## config.mk

```make
export PLATFORM = asap7
export DESIGN_NAME = uart_rx_deframer
export DESIGN_NICKNAME = d
export VERILOG_FILES = /design/src/rtl/uart_rx_deframer.sv
export SDC_FILE = /design/constraint.sdc
export NUM_CORES = 1
export LEC_CHECK = 0
export BUFFER_PORTS_ARGS = -buffer_cell BUFx3_ASAP7_75t_R
export CAP_MARGIN = 25
export CORE_AREA = 1 1 10.4 6
export CORNER = TC
export CTS_BUF_LIST = BUFx4_ASAP7_75t_R BUFx8_ASAP7_75t_R
export DETAILED_ROUTE_END_ITERATION = 8
export DIE_AREA = 0 0 11.4 7
export GPL_ROUTABILITY_DRIVEN = 1
export GPL_TIMING_DRIVEN = 0
export PLACE_DENSITY = 0.91
export SLEW_MARGIN = 10
export SYNTH_ARGS = -nofsm -noshare
export SYNTH_HDL_FRONTEND = slang
export SYNTH_SLANG_ARGS = --single-unit
```

## constraint.sdc

```tcl
# times in ps, capacitances in fF
create_clock -name clk -period 289 [get_ports clk]
set_input_delay 57.8 -clock clk [delete_from_list [all_inputs] [get_ports clk]]
set_output_delay 57.8 -clock clk [all_outputs]
set_load 10 [all_outputs]
```

## src/rtl/uart_rx_deframer.sv

```systemverilog
// uart_rx_deframer
//   Samples an asynchronous serial line and deframes 12-bit UART frames:
//   start(0), d0..d7 LSB first, parity, stop1(1), stop2(1).
//   The received byte is presented with a one-cycle valid pulse, together
//   with parity and framing status for that frame.
//
// Ports
//   clk         system clock
//   reset       synchronous active-high reset
//   rx_in       serial line, idle high, asynchronous to clk
//   parity_sel  0 = even parity, 1 = odd parity (latched at start bit)
//   rx_data     last received byte (held until next rx_valid)
//   rx_valid    one-cycle pulse when a frame completes
//   parity_err  parity mismatch in last frame, valid with rx_valid
//   frame_err   a stop bit sampled 0 in last frame, valid with rx_valid
//   busy        high whenever the receiver is not idle
module uart_rx_deframer #(
    parameter int CLKS_PER_BIT = 16
) (
    input  logic       clk,
    input  logic       reset,
    input  logic       rx_in,
    input  logic       parity_sel,
    output logic [7:0] rx_data,
    output logic       rx_valid,
    output logic       parity_err,
    output logic       frame_err,
    output logic       busy
);

    localparam int CW = $clog2(CLKS_PER_BIT);
    localparam logic [CW-1:0] CNT_MID = CW'(CLKS_PER_BIT / 2 - 1);
    localparam logic [CW-1:0] CNT_END = CW'(CLKS_PER_BIT - 1);

    typedef enum logic [2:0] {
        IDLE,
        START,
        DATA,
        PARITY,
        STOP1,
        STOP2,
        WAIT_HIGH
    } state_t;

    state_t        state_reg;
    logic [1:0]    sync_reg;      // [0] first stage, [1] synchronized line
    logic          rxs;
    logic [CW-1:0] cnt_reg;
    logic [2:0]    bidx_reg;
    logic [7:0]    shift_reg;
    logic          sel_reg;       // parity mode frozen for the frame in flight
    logic          par_bad_reg;
    logic          stop1_bad_reg;

    assign rxs  = sync_reg[1];
    assign busy = (state_reg != IDLE);

    always_ff @(posedge clk) begin
        if (reset) begin
            state_reg     <= IDLE;
            sync_reg      <= 2'b11;
            cnt_reg       <= '0;
            bidx_reg      <= '0;
            shift_reg     <= '0;
            sel_reg       <= 1'b0;
            par_bad_reg   <= 1'b0;
            stop1_bad_reg <= 1'b0;
            rx_data       <= '0;
            rx_valid      <= 1'b0;
            parity_err    <= 1'b0;
            frame_err     <= 1'b0;
        end else begin
            sync_reg <= {sync_reg[0], rx_in};
            rx_valid <= 1'b0;

            case (state_reg)
                IDLE: begin
                    if (!rxs) begin
                        state_reg <= START;
                        cnt_reg   <= '0;
                    end
                end

                START: begin
                    // Re-check the line at mid start bit to reject glitches.
                    if (cnt_reg == CNT_MID) begin
                        if (!rxs) begin
                            sel_reg   <= parity_sel;
                            cnt_reg   <= '0;
                            bidx_reg  <= '0;
                            state_reg <= DATA;
                        end else begin
                            state_reg <= IDLE;
                        end
                    end else begin
                        cnt_reg <= cnt_reg + CW'(1);
                    end
                end

                DATA: begin
                    if (cnt_reg == CNT_END) begin
                        cnt_reg   <= '0;
                        // Shift right so d0 lands in bit 0 after eight bits.
                        shift_reg <= {rxs, shift_reg[7:1]};
                        if (bidx_reg == 3'd7) begin
                            state_reg <= PARITY;
                        end else begin
                            bidx_reg <= bidx_reg + 3'd1;
                        end
                    end else begin
                        cnt_reg <= cnt_reg + CW'(1);
                    end
                end

                PARITY: begin
                    if (cnt_reg == CNT_END) begin
                        cnt_reg     <= '0;
                        par_bad_reg <= (rxs != ((^shift_reg) ^ sel_reg));
                        state_reg   <= STOP1;
                    end else begin
                        cnt_reg <= cnt_reg + CW'(1);
                    end
                end

                STOP1: begin
                    if (cnt_reg == CNT_END) begin
                        cnt_reg       <= '0;
                        stop1_bad_reg <= ~rxs;
                        state_reg     <= STOP2;
                    end else begin
                        cnt_reg <= cnt_reg + CW'(1);
                    end
                end

                STOP2: begin
                    if (cnt_reg == CNT_END) begin
                        cnt_reg    <= '0;
                        rx_data    <= shift_reg;
                        parity_err <= par_bad_reg;
                        frame_err  <= stop1_bad_reg | ~rxs;
                        rx_valid   <= 1'b1;
                        // A low stop2 means a break or stuck line: wait for
                        // it to return high so it is not taken as a start bit.
                        state_reg  <= rxs ? IDLE : WAIT_HIGH;
                    end else begin
                        cnt_reg <= cnt_reg + CW'(1);
                    end
                end

                WAIT_HIGH: begin
                    if (rxs) begin
                        state_reg <= IDLE;
                    end
                end

                default: begin
                    state_reg <= IDLE;
                end
            endcase
        end
    end

endmodule

```

# Word level (Yosys, flattened, before mapping)
# Cells that the tools add are included.
# W data, S select, Z words.
dict set report op_classes {
  addsub 2
  eq_ne 20
  muxes 21
  n_bitwise 4
  n_reduce_logical 14
}
# operator n
set ops {}
lappend ops {{$mux W3} 13}
lappend ops {{$pmux W3 S7} 1}
lappend ops {{$ne A2 B2 Y1 const B} 10}
lappend ops {{$eq A3 B3 Y1 const B} 4}
lappend ops {{$mux W4} 3}
lappend ops {{$pmux W4 S3} 1}
lappend ops {{$reduce_and A2 Y1} 4}
lappend ops {{$reduce_and A8 Y1} 1}
lappend ops {{$reduce_xor A8 Y1} 1}
lappend ops {{$eq A3 B2 Y1 const B} 2}
lappend ops {{$pmux W3 S2} 1}
lappend ops {{$reduce_bool A3 Y1} 2}
lappend ops {{$reduce_and A5 Y1} 1}
lappend ops {{$add A4 B1 Y4 const B} 1}
lappend ops {{$eq A4 B3 Y1 const B} 1}
lappend ops {{$eq A4 B4 Y1 const B} 1}
lappend ops {{$reduce_or A4 Y1} 1}
lappend ops {{$add A3 B1 Y3 const B} 1}
lappend ops {{$eq A3 B1 Y1 const B} 1}
lappend ops {{$logic_not A3 Y1} 1}
lappend ops {{$reduce_and A3 Y1} 1}
lappend ops {{$mux W2} 1}
lappend ops {{$not A1 Y1} 2}
lappend ops {{$reduce_bool A2 Y1} 1}
lappend ops {{5 further kinds} 5}
dict set report word_totals {
  ff_bits 34
  inputBits 4
  out_inout_bits 12
}

# Depth between registers and ports, before layout
# Gate-level depths: netlist (run 1).
dict set report depth {
  word_depth 4
  mapped_depth 6
  mapped_depth_nobuf 5
}

# Least setup slack after synthesis (run 1)
# Ideal clock, no wire load.
dict set report synth_path {
  kind {register -> register}
  startpoint {reg cnt_reg[3]}
  endpoint {reg state_reg[0]}
  t_arrival_ps 241.4
  required_time_ps 268.0
  setup_slack_ps 26.6
  path_stages_with_launch 7
  synth_period_minus_slack_ps 262.4
  path_cell_list {DFFHQNx1 -> BUFx6f -> OR4x1 -> AO221x1 -> OA31x2 -> OR5x1 -> OAI21x1}
}
dict set report synth_via {
  elab_chain_cells 3
  word_cells_on_any_way 8
}
# element line
set synth_lines {}
lappend synth_lines {{start: declaration} 48} ;# logic [CW-1:0] cnt_reg;
lappend synth_lines {{start signal: assignment} 96} ;# cnt_reg <= cnt_reg + CW'(1);
lappend synth_lines {{start signal: assignment} 111} ;# cnt_reg <= cnt_reg + CW'(1);
lappend synth_lines {{start signal: assignment} 121} ;# cnt_reg <= cnt_reg + CW'(1);
lappend synth_lines {{$eq A4 B4 Y1 / $eq A4 B3 Y1 (equally long branches)} --}
lappend synth_lines {{$ne A2 B2 Y1 (no line)} --}
lappend synth_lines {{$reduce_and A8 Y1 (no line) (*)} --}
lappend synth_lines {{end signal: assignment} 144} ;# state_reg <= rxs ? IDLE : WAIT_HIGH;
lappend synth_lines {{end: declaration} 45} ;# state_t state_reg;
# Every way passes the cells marked *; elsewhere a longest branch is shown, timed or not.
# A chain may end at the register's enable or synchronous reset.

# Worst setup path after layout (run 1)
dict set report layout_path {
  startpoint {reg state_reg[1]}
  endpoint {out busy}
}
dict set report layout_via {
  elab_chain_cells 1
}
# element line
set layout_lines {}
lappend layout_lines {{$reduce_bool A3 Y1} 56} ;# assign busy = (state_reg != IDLE);
lappend layout_lines {{end: declaration} 28} ;# output logic busy
# No other way between the ends.

==> reports/summary.txt, run 1 <==
number of DRC markers in iteration 0 -> 55
Starting Density -> 57.5%
Final #Nets -> 229
Vias/cell -> 7.26
biggest area consumer among synthesized cells -> DFFHQNx1
number of port buffers -> 14
final worst path period share -> 97.3%
# IOs -> 16
1st-pass router iterations -> 4
Hold-fix buffers, CTS -> 0
CTS Buffer Depth -> 2
root buf cell -> BUFx4
min Tclk post-route -> 281 ps
clk slew on worst S/H paths -> 20 ps
Mapped Area -> 26.1 um2
first-pass GRT wire length -> 756 um
Syn Area/Cell -> 0.128 um2
final hold viol count -> 0
CORE AREA -> 45.4 um2
crit path DAT -> 223 ps
GPL Wtd Cong -> 0.541
Remaining DRCs -> 0
PD cells -> 14,900 nW/um2
largest net degree at the start of global routing -> 11
# Post-CTS Setup Buffers -> 0
max cap viols -> 0
status -> completed
Synthesis Warnings -> 1
Die Footprint -> 79.8 um2
DP Wirelength -> 332 um
total placed instance area -> 28.4 um2
post-synth top area share -> 38.0%
setup_tns -> 0 ps
count of cell types in the netlist -> 29
fmax -> 3.56 GHz
final WL -> 451 um
total CTS buffers -> 5
Ant. Diodes -> 0
htree depth -> 2
Post-Synthesis Cells -> 204
post-synthesis sequential area ratio -> 38.0%
antenna-violating nets left -> 0
critical path launch point type -> flop
vias in the first global route -> 1,649
grt total ovfl -> 0
WS Path Type -> flop to output port
Inst Count DP -> 254
Clock Latency Late Sink -> 54 ps
top cells by area, synth -> DFFHQNx1, OA211x2, NAND2x1
Rel. slew slack -> 74.7%
Vias -> 1,895
FFs w/ async S/R, synth -> 0%
post-synthesis net count -> 208
Crit Path Max Fanout -> 10
worst slew pin tran -> 81.1 ps
Worst Skew -> 2.89 ps
Die W -> 11.4 um
RSZ-0062 raised after global routing -> no
Leak -> 0.0295 uW
worst hold margin -> 23.9 ps
gr usage total -> 7.24%
final core occ -> 64.4%
CTS Sinks -> 34
share of layout cells above drive strength 1 -> 40.0%
final cell count without fillers -> 261
Crit path required time -> 231 ps
TritonCTS clock tree -> built
min-delay worst type -> input port to flop
die extent in y -> 7 um
top_reg_cell synth -> DFFHQNx1
# setup viols final -> 0
worst-case vdd ir drop -> 6.03 mV
Final Cell Area -> 29.2 um2
Slew Viols, Final -> 0
routed length per instance -> 1.73 um
FP Rows -> 18
Yosys reg bits -> 34
Setup crit end kind -> output port
area grow syn2layout -> 12.1%
## worst max-delay path, stage by stage (launching register included)
cell and delay [ps]:
DFFHQNx1 59, BUFx3 33, AND2x4 29, NAND2x2 17, BUFx4f 30
## what timing repair did
action / 4_1_cts / 5_1_grt
endpoints found under the setup margin: 1 / 1
hold endpoints to repair: 0 / 0
resized for setup: 4 / 1
pin swaps: 0 / 0
## synth_stat cells (all sizes together), types with 2 or more instances
| cell | n |
|---|---|
| DFFHQN | 34 |
| OA21 | 5 |
| OR2 | 4 |
| AO21 | 13 |
| OAI21 | 2 |
| OR3 | 6 |
| NAND2 | 18 |
| OR5 | 2 |
| OR4 | 8 |
| NOR2 | 6 |
| AOI21 | 4 |
| AND3 | 6 |
| OA211 | 24 |
| INV | 31 |
| AND4 | 5 |
| BUF | 13 |
| AND2 | 6 |
| XNOR2 | 8 |
| OA31 | 2 |
## worst paths after layout
| path | from | endpoint | slack (ps) | depth (start not counted) |
|---|---|---|---|---|
| max | state_reg[1] | busy | 8 | 4 |
| min | rx_in | sync_reg[0] | 24 | 2 |
| max reg2reg | cnt_reg[3] | state_reg[1] | 14 | 6 |
| min reg2reg | sync_reg[0] | sync_reg[1] | 47 | 1 |
## power breakdown
part | internal [uW] | switching (uW)
Combinational | 78.7 | 108
Clock | 43.5 | 43.6
Sequential | 155 | 6.37
Total | 277 | 158
## layout make-up
cell class                      instances  area, um2
Buffer                                 13       1.22
Clock buffer                            7      0.714
Fill cell                             212       16.2
Inverter                               31       1.36
Multi-Input combinational cell        126       13.7
Sequential cell                        34       9.91
Tap cell                               36       1.05
Timing Repair Buffer                   14       1.25
## layer usage
| metal | GRT usage [%] | vias up | wire length, um |
|---|---|---|---|
| M7 | 0 | - | 0 |
| M6 | 0 | 0 | 0 |
| M5 | 1.61 | 0 | 7 |
| M4 | 2.60 | 11 | 65 |
| M3 | 12.0 | 145 | 183 |
| M2 | 19.3 | 997 | 194 |
| M1 | - | 742 | - |
## kinds of logic (layout without fill, tap and decap cells)
family | after synthesis | in the layout | synth area share, %
buffers and inverters | 44 | 65 | 9.78
xor gates and xnor gates | 9 | 9 | 5.53
AOI/OAI and AO/OA | 55 | 55 | 24.7
DFF | 34 | 34 | 38.0
and+or+nand+nor | 62 | 62 | 22.0
## cell usage in the layout (no fill, tap or decap), types with 5 or more instances in the layout
cell,instances
DFFHQNx1,34
INVx1,31
OA211x2,24
BUFx3,17
NAND2x1,17
AO21x1,13
XNOR2x2,8
BUFx4,7
BUFx2,6
AND3x1,6
NOR2x1,6
OR3x1,6
OR4x1,5
AND2x2,5
AND4x1,5
OA21x2,5
## stage by stage
stage / power [uW] / worst slack, ps
final: 435 / 7.84
after global routing: 447 / 0.598
after CTS: 434 / 2.72
after detailed placement: 343 / 14.8
after global placement: 342 / 16.7
after floorplan: 322 / 26.6
Note: power is estimated with default switching activity, not from simulation.
==> inputs of run 2 (changes only) <==
--- a/config.mk
+++ b/config.mk
@@ -5,16 +5,17 @@
 export SDC_FILE = /design/constraint.sdc
 export NUM_CORES = 1
 export LEC_CHECK = 0
+export ABC_AREA = 1
 export BUFFER_PORTS_ARGS = -buffer_cell BUFx3_ASAP7_75t_R
 export CAP_MARGIN = 25
-export CORE_AREA = 1 1 10.4 6
+export CORE_AREA = 1 1 10.8 6.2
 export CORNER = TC
 export CTS_BUF_LIST = BUFx4_ASAP7_75t_R BUFx8_ASAP7_75t_R
 export DETAILED_ROUTE_END_ITERATION = 8
-export DIE_AREA = 0 0 11.4 7
+export DIE_AREA = 0 0 11.8 7.2
 export GPL_ROUTABILITY_DRIVEN = 1
 export GPL_TIMING_DRIVEN = 0
-export PLACE_DENSITY = 0.91
+export PLACE_DENSITY = 0.93
 export SLEW_MARGIN = 10
 export SYNTH_ARGS = -nofsm -noshare
 export SYNTH_HDL_FRONTEND = slang
==> run 2 against run 1 <==
Sequential share of layout area shrank 3.3 points. Synthesized cell count increased by 13%. Combinational power down 59%.
==> reports/summary.txt, run 2 <==
status -> completed (unchanged)
Crit Path Max Fanout -> 9 (was 10)
vias in the first global route -> 1,825 (was 1,649)
Synthesis Warnings -> 1 (unchanged)
Yosys reg bits -> 34 (unchanged)
grt total ovfl -> 0 (unchanged)
Leak -> 0.0337 uW (was 0.0295 uW)
CTS Sinks -> 34 (unchanged)
final WL -> 457 um (was 451 um)
Crit path required time -> 231 ps (about the same)
total CTS buffers -> 5 (unchanged)
Vias -> 1,913 (was 1,895)
final worst path period share -> 96.2% (was 97.3%)
Die Footprint -> 85.0 um2 (was 79.8 um2)
Die W -> 11.8 um (was 11.4 um)
RSZ-0062 raised after global routing -> no (unchanged)
Hold-fix buffers, CTS -> 0 (unchanged)
1st-pass router iterations -> 3 (was 4)
Starting Density -> 61.3% (was 57.5%)
area grow syn2layout -> 11.7% (was 12.1%)
count of cell types in the netlist -> 30 (was 29)
DP Wirelength -> 341 um (was 332 um)
root buf cell -> BUFx4 (unchanged)
Crit path depth -> 5 (was 4)
number of DRC markers in iteration 0 -> 53 (was 55)
commonest non-fill, non-tap cell in the layout -> INVx1 (was DFFHQNx1)
CORE AREA -> 47.5 um2 (was 45.4 um2)
min-delay worst type -> input port to flop (unchanged)
PD cells -> 9640 nW/um2 (was 14,900 nW/um2)
FP Rows -> 18 (unchanged)
count leader, synth -> INVx1 (was DFFHQNx1)
top_reg_cell synth -> DFFHQNx1 (unchanged)
power after layout -> 314 uW (was 435 uW)
antenna-violating nets left -> 0 (unchanged)
slowest CP cell -> DFFHQNx1 (unchanged)
# setup viols final -> 0 (unchanged)
first-pass GRT wire length -> 807 um (was 756 um)
biggest area consumer among synthesized cells -> DFFHQNx1 (unchanged)
most frequent cells in the layout -> INVx1, DFFHQNx1, NAND2x1, OA21x2, AOI21x1 (was DFFHQNx1, INVx1, OA211x2, BUFx3, NAND2x1)
fmax -> 3.60 GHz (was 3.56 GHz)
crit path DAT -> 220 ps (was 223 ps)
Clock Latency Late Sink -> 55 ps (was 54 ps)
top cell family by delay on the critical path -> buffers and inverters (unchanged)
min Tclk post-route -> 278 ps (was 281 ps)
Mapped Area -> 29.1 um2 (was 26.1 um2)
Post-Synthesis Cells -> 231 (was 204)
Rel. slew slack -> 81.0% (was 74.7%)
Crit Reg-Reg Endpoint -> bidx_reg[1] (was state_reg[1])
peak per-stage delay on the critical path -> 55 ps (was 59 ps)
post-synth top area share -> 34.1% (was 38.0%)
number of port buffers -> 15 (was 14)
Slew Viols, Final -> 0 (unchanged)
WS Path Type -> flop to output port (unchanged)
Worst Skew -> 3.21 ps (was 2.89 ps)
htree depth -> 2 (unchanged)
Cell Chain, Critical Path -> BUFx6f, INVx3, NOR2x2, INVx1, BUFx4f (was BUFx3, AND2x4, NAND2x2, BUFx4f)
Critical Path End -> busy (unchanged)
# IOs -> 16 (unchanged)
post-synthesis net count -> 235 (was 208)
Vias/cell -> 6.57 (was 7.26)
final hold viol count -> 0 (unchanged)
Setup crit end kind -> output port (unchanged)
TritonCTS clock tree -> built (unchanged)
Post-synth top cells -> INVx1, DFFHQNx1, NAND2x1, OA21x2, AOI21x1 (was DFFHQNx1, INVx1, OA211x2, NAND2x1, AO21x1)
Worst Setup SP -> state_reg[0] (was state_reg[1])
largest net degree at the start of global routing -> 11 (unchanged)
reg2reg path depth -> 9 (was 6)
buffer and inverter count on the worst path -> 4 (was 2)
reg2reg start -> state_reg[2] (was cnt_reg[3])
FFs w/ async S/R, synth -> 0% (unchanged)
gr usage total -> 7.49% (was 7.24%)
share of layout cells above drive strength 1 -> 38.4% (was 40.0%)
setup_tns -> 0 ps (unchanged)
worst-case vdd ir drop -> 3.24 mV (was 6.03 mV)
GPL Wtd Cong -> 0.504 (was 0.541)
Syn Area/Cell -> 0.126 um2 (was 0.128 um2)
routed length per instance -> 1.57 um (was 1.73 um)
CTS Buffer Depth -> 2 (unchanged)
worst slew pin tran -> 60.8 ps (was 81.1 ps)
post-synthesis sequential area ratio -> 34.1% (was 38.0%)
max cap viols -> 0 (unchanged)
die extent in y -> 7.20 um (was 7 um)
R2R setup slack -> 20 ps (was 14 ps)
clk slew on worst S/H paths -> 21 ps (was 20 ps)
Ant. Diodes -> 0 (unchanged)
critical path launch point type -> flop (unchanged)
Remaining DRCs -> 0 (unchanged)
Final #Nets -> 259 (was 229)
top cells by area, synth -> DFFHQNx1, NAND2x1, AOI21x1 (was DFFHQNx1, OA211x2, NAND2x1)
## run 2: changes by cell type in the layout (fill, tap and decap cells not counted), sizes merged, moves of 4 or more
cell   delta
OA211    -16
AOI21    +14
OA21     +14
NOR2     +12
INV      +11
NAND2    +11
OAI21    +11
AO21      -7
OR4       -7
NAND3     +6
XNOR2     -5
XOR2      +5
AND4      -4
## run 2: area by class of cell
type | count | area [um2]
timing repair buffer | 17 | 1.52
fill | 232 | 15.0
tap | 36 | 1.05
clock buffer | 6 | 0.685
buffer | 8 | 0.816
sequential | 34 | 9.94
inverter | 41 | 1.95
clock inverter | 1 | 0.0729
multi-input combinational | 148 | 16.5
## run 2: per-layer routing
layer / part of all wire [%] / vias up / track usage [%] / wire, um
M5: 3.1 / 0 / 3.00 / 14
M2: 38 / 1024 / 15.8 / 173
M4: 7.9 / 17 / 2.10 / 36
M1: - / 785 / - / -
M6: 0 / 0 / 0 / 0
M3: 51 / 87 / 15.6 / 231
M7: 0 / - / 0 / 0
## run 2: worst reg2reg max path: stages, from the launching register on
cell and delay, ps:
DFFHQNx2 67, BUFx3 32, INVx5 13, NOR2x2 14
NAND2x2 27, NOR2x1 25, OAI21x1 21, NOR2x2 20
AO21x2 33, NOR2x2 9
## run 2: kinds of logic (layout without fill, tap and decap cells)
family	after synthesis	count (layout)	synth area share [%]
xor gates and xnor gates	9	9	4.96
AOI/OAI and AO/OA	65	65	24.8
DFF	34	34	34.1
and+or+nand+nor	74	74	26.7
buffers and inverters	49	73	9.51
## run 2: power by group
group	switching, uW	internal [uW]	total [uW]	leakage (uW)
logic	48.6	27.3	75.9	0.0253
registers	2.70	144	146	0.00755
clock network	47.2	44.2	91.5	0.000912
## run 2: how the worst min path moves through the flow
stage	from	end	depth (start not counted)
2_1_floorplan	sync_reg[0]	sync_reg[1]	1
3_3_place_gp	sync_reg[0]	sync_reg[1]	1
3_5_place_dp	sync_reg[0]	sync_reg[1]	1
4_1_cts	parity_sel	sel_reg	3
5_1_grt	parity_sel	sel_reg	3
6_report	parity_sel	sel_reg	3
## run 2: what timing repair did
action                                  CTS  global route
setup buffers                             2             0
endpoints found under the setup margin    1             1
gates resized for setup                   2             2
## run 2: stage by stage
stage	hold WS (ps)	instance area [um2]	std cells	worst slack [ps]	util [%]
floorplan	45.7	29.1	231	22.5	-
global placement	46.0	31.5	282	18.8	66.3
detailed placement	46.3	31.5	282	16.2	66.3
CTS	20.5	32.4	291	4.36	68.3
global route	19.7	32.5	291	4.44	68.5
finish	21.0	32.5	291	11.0	68.5
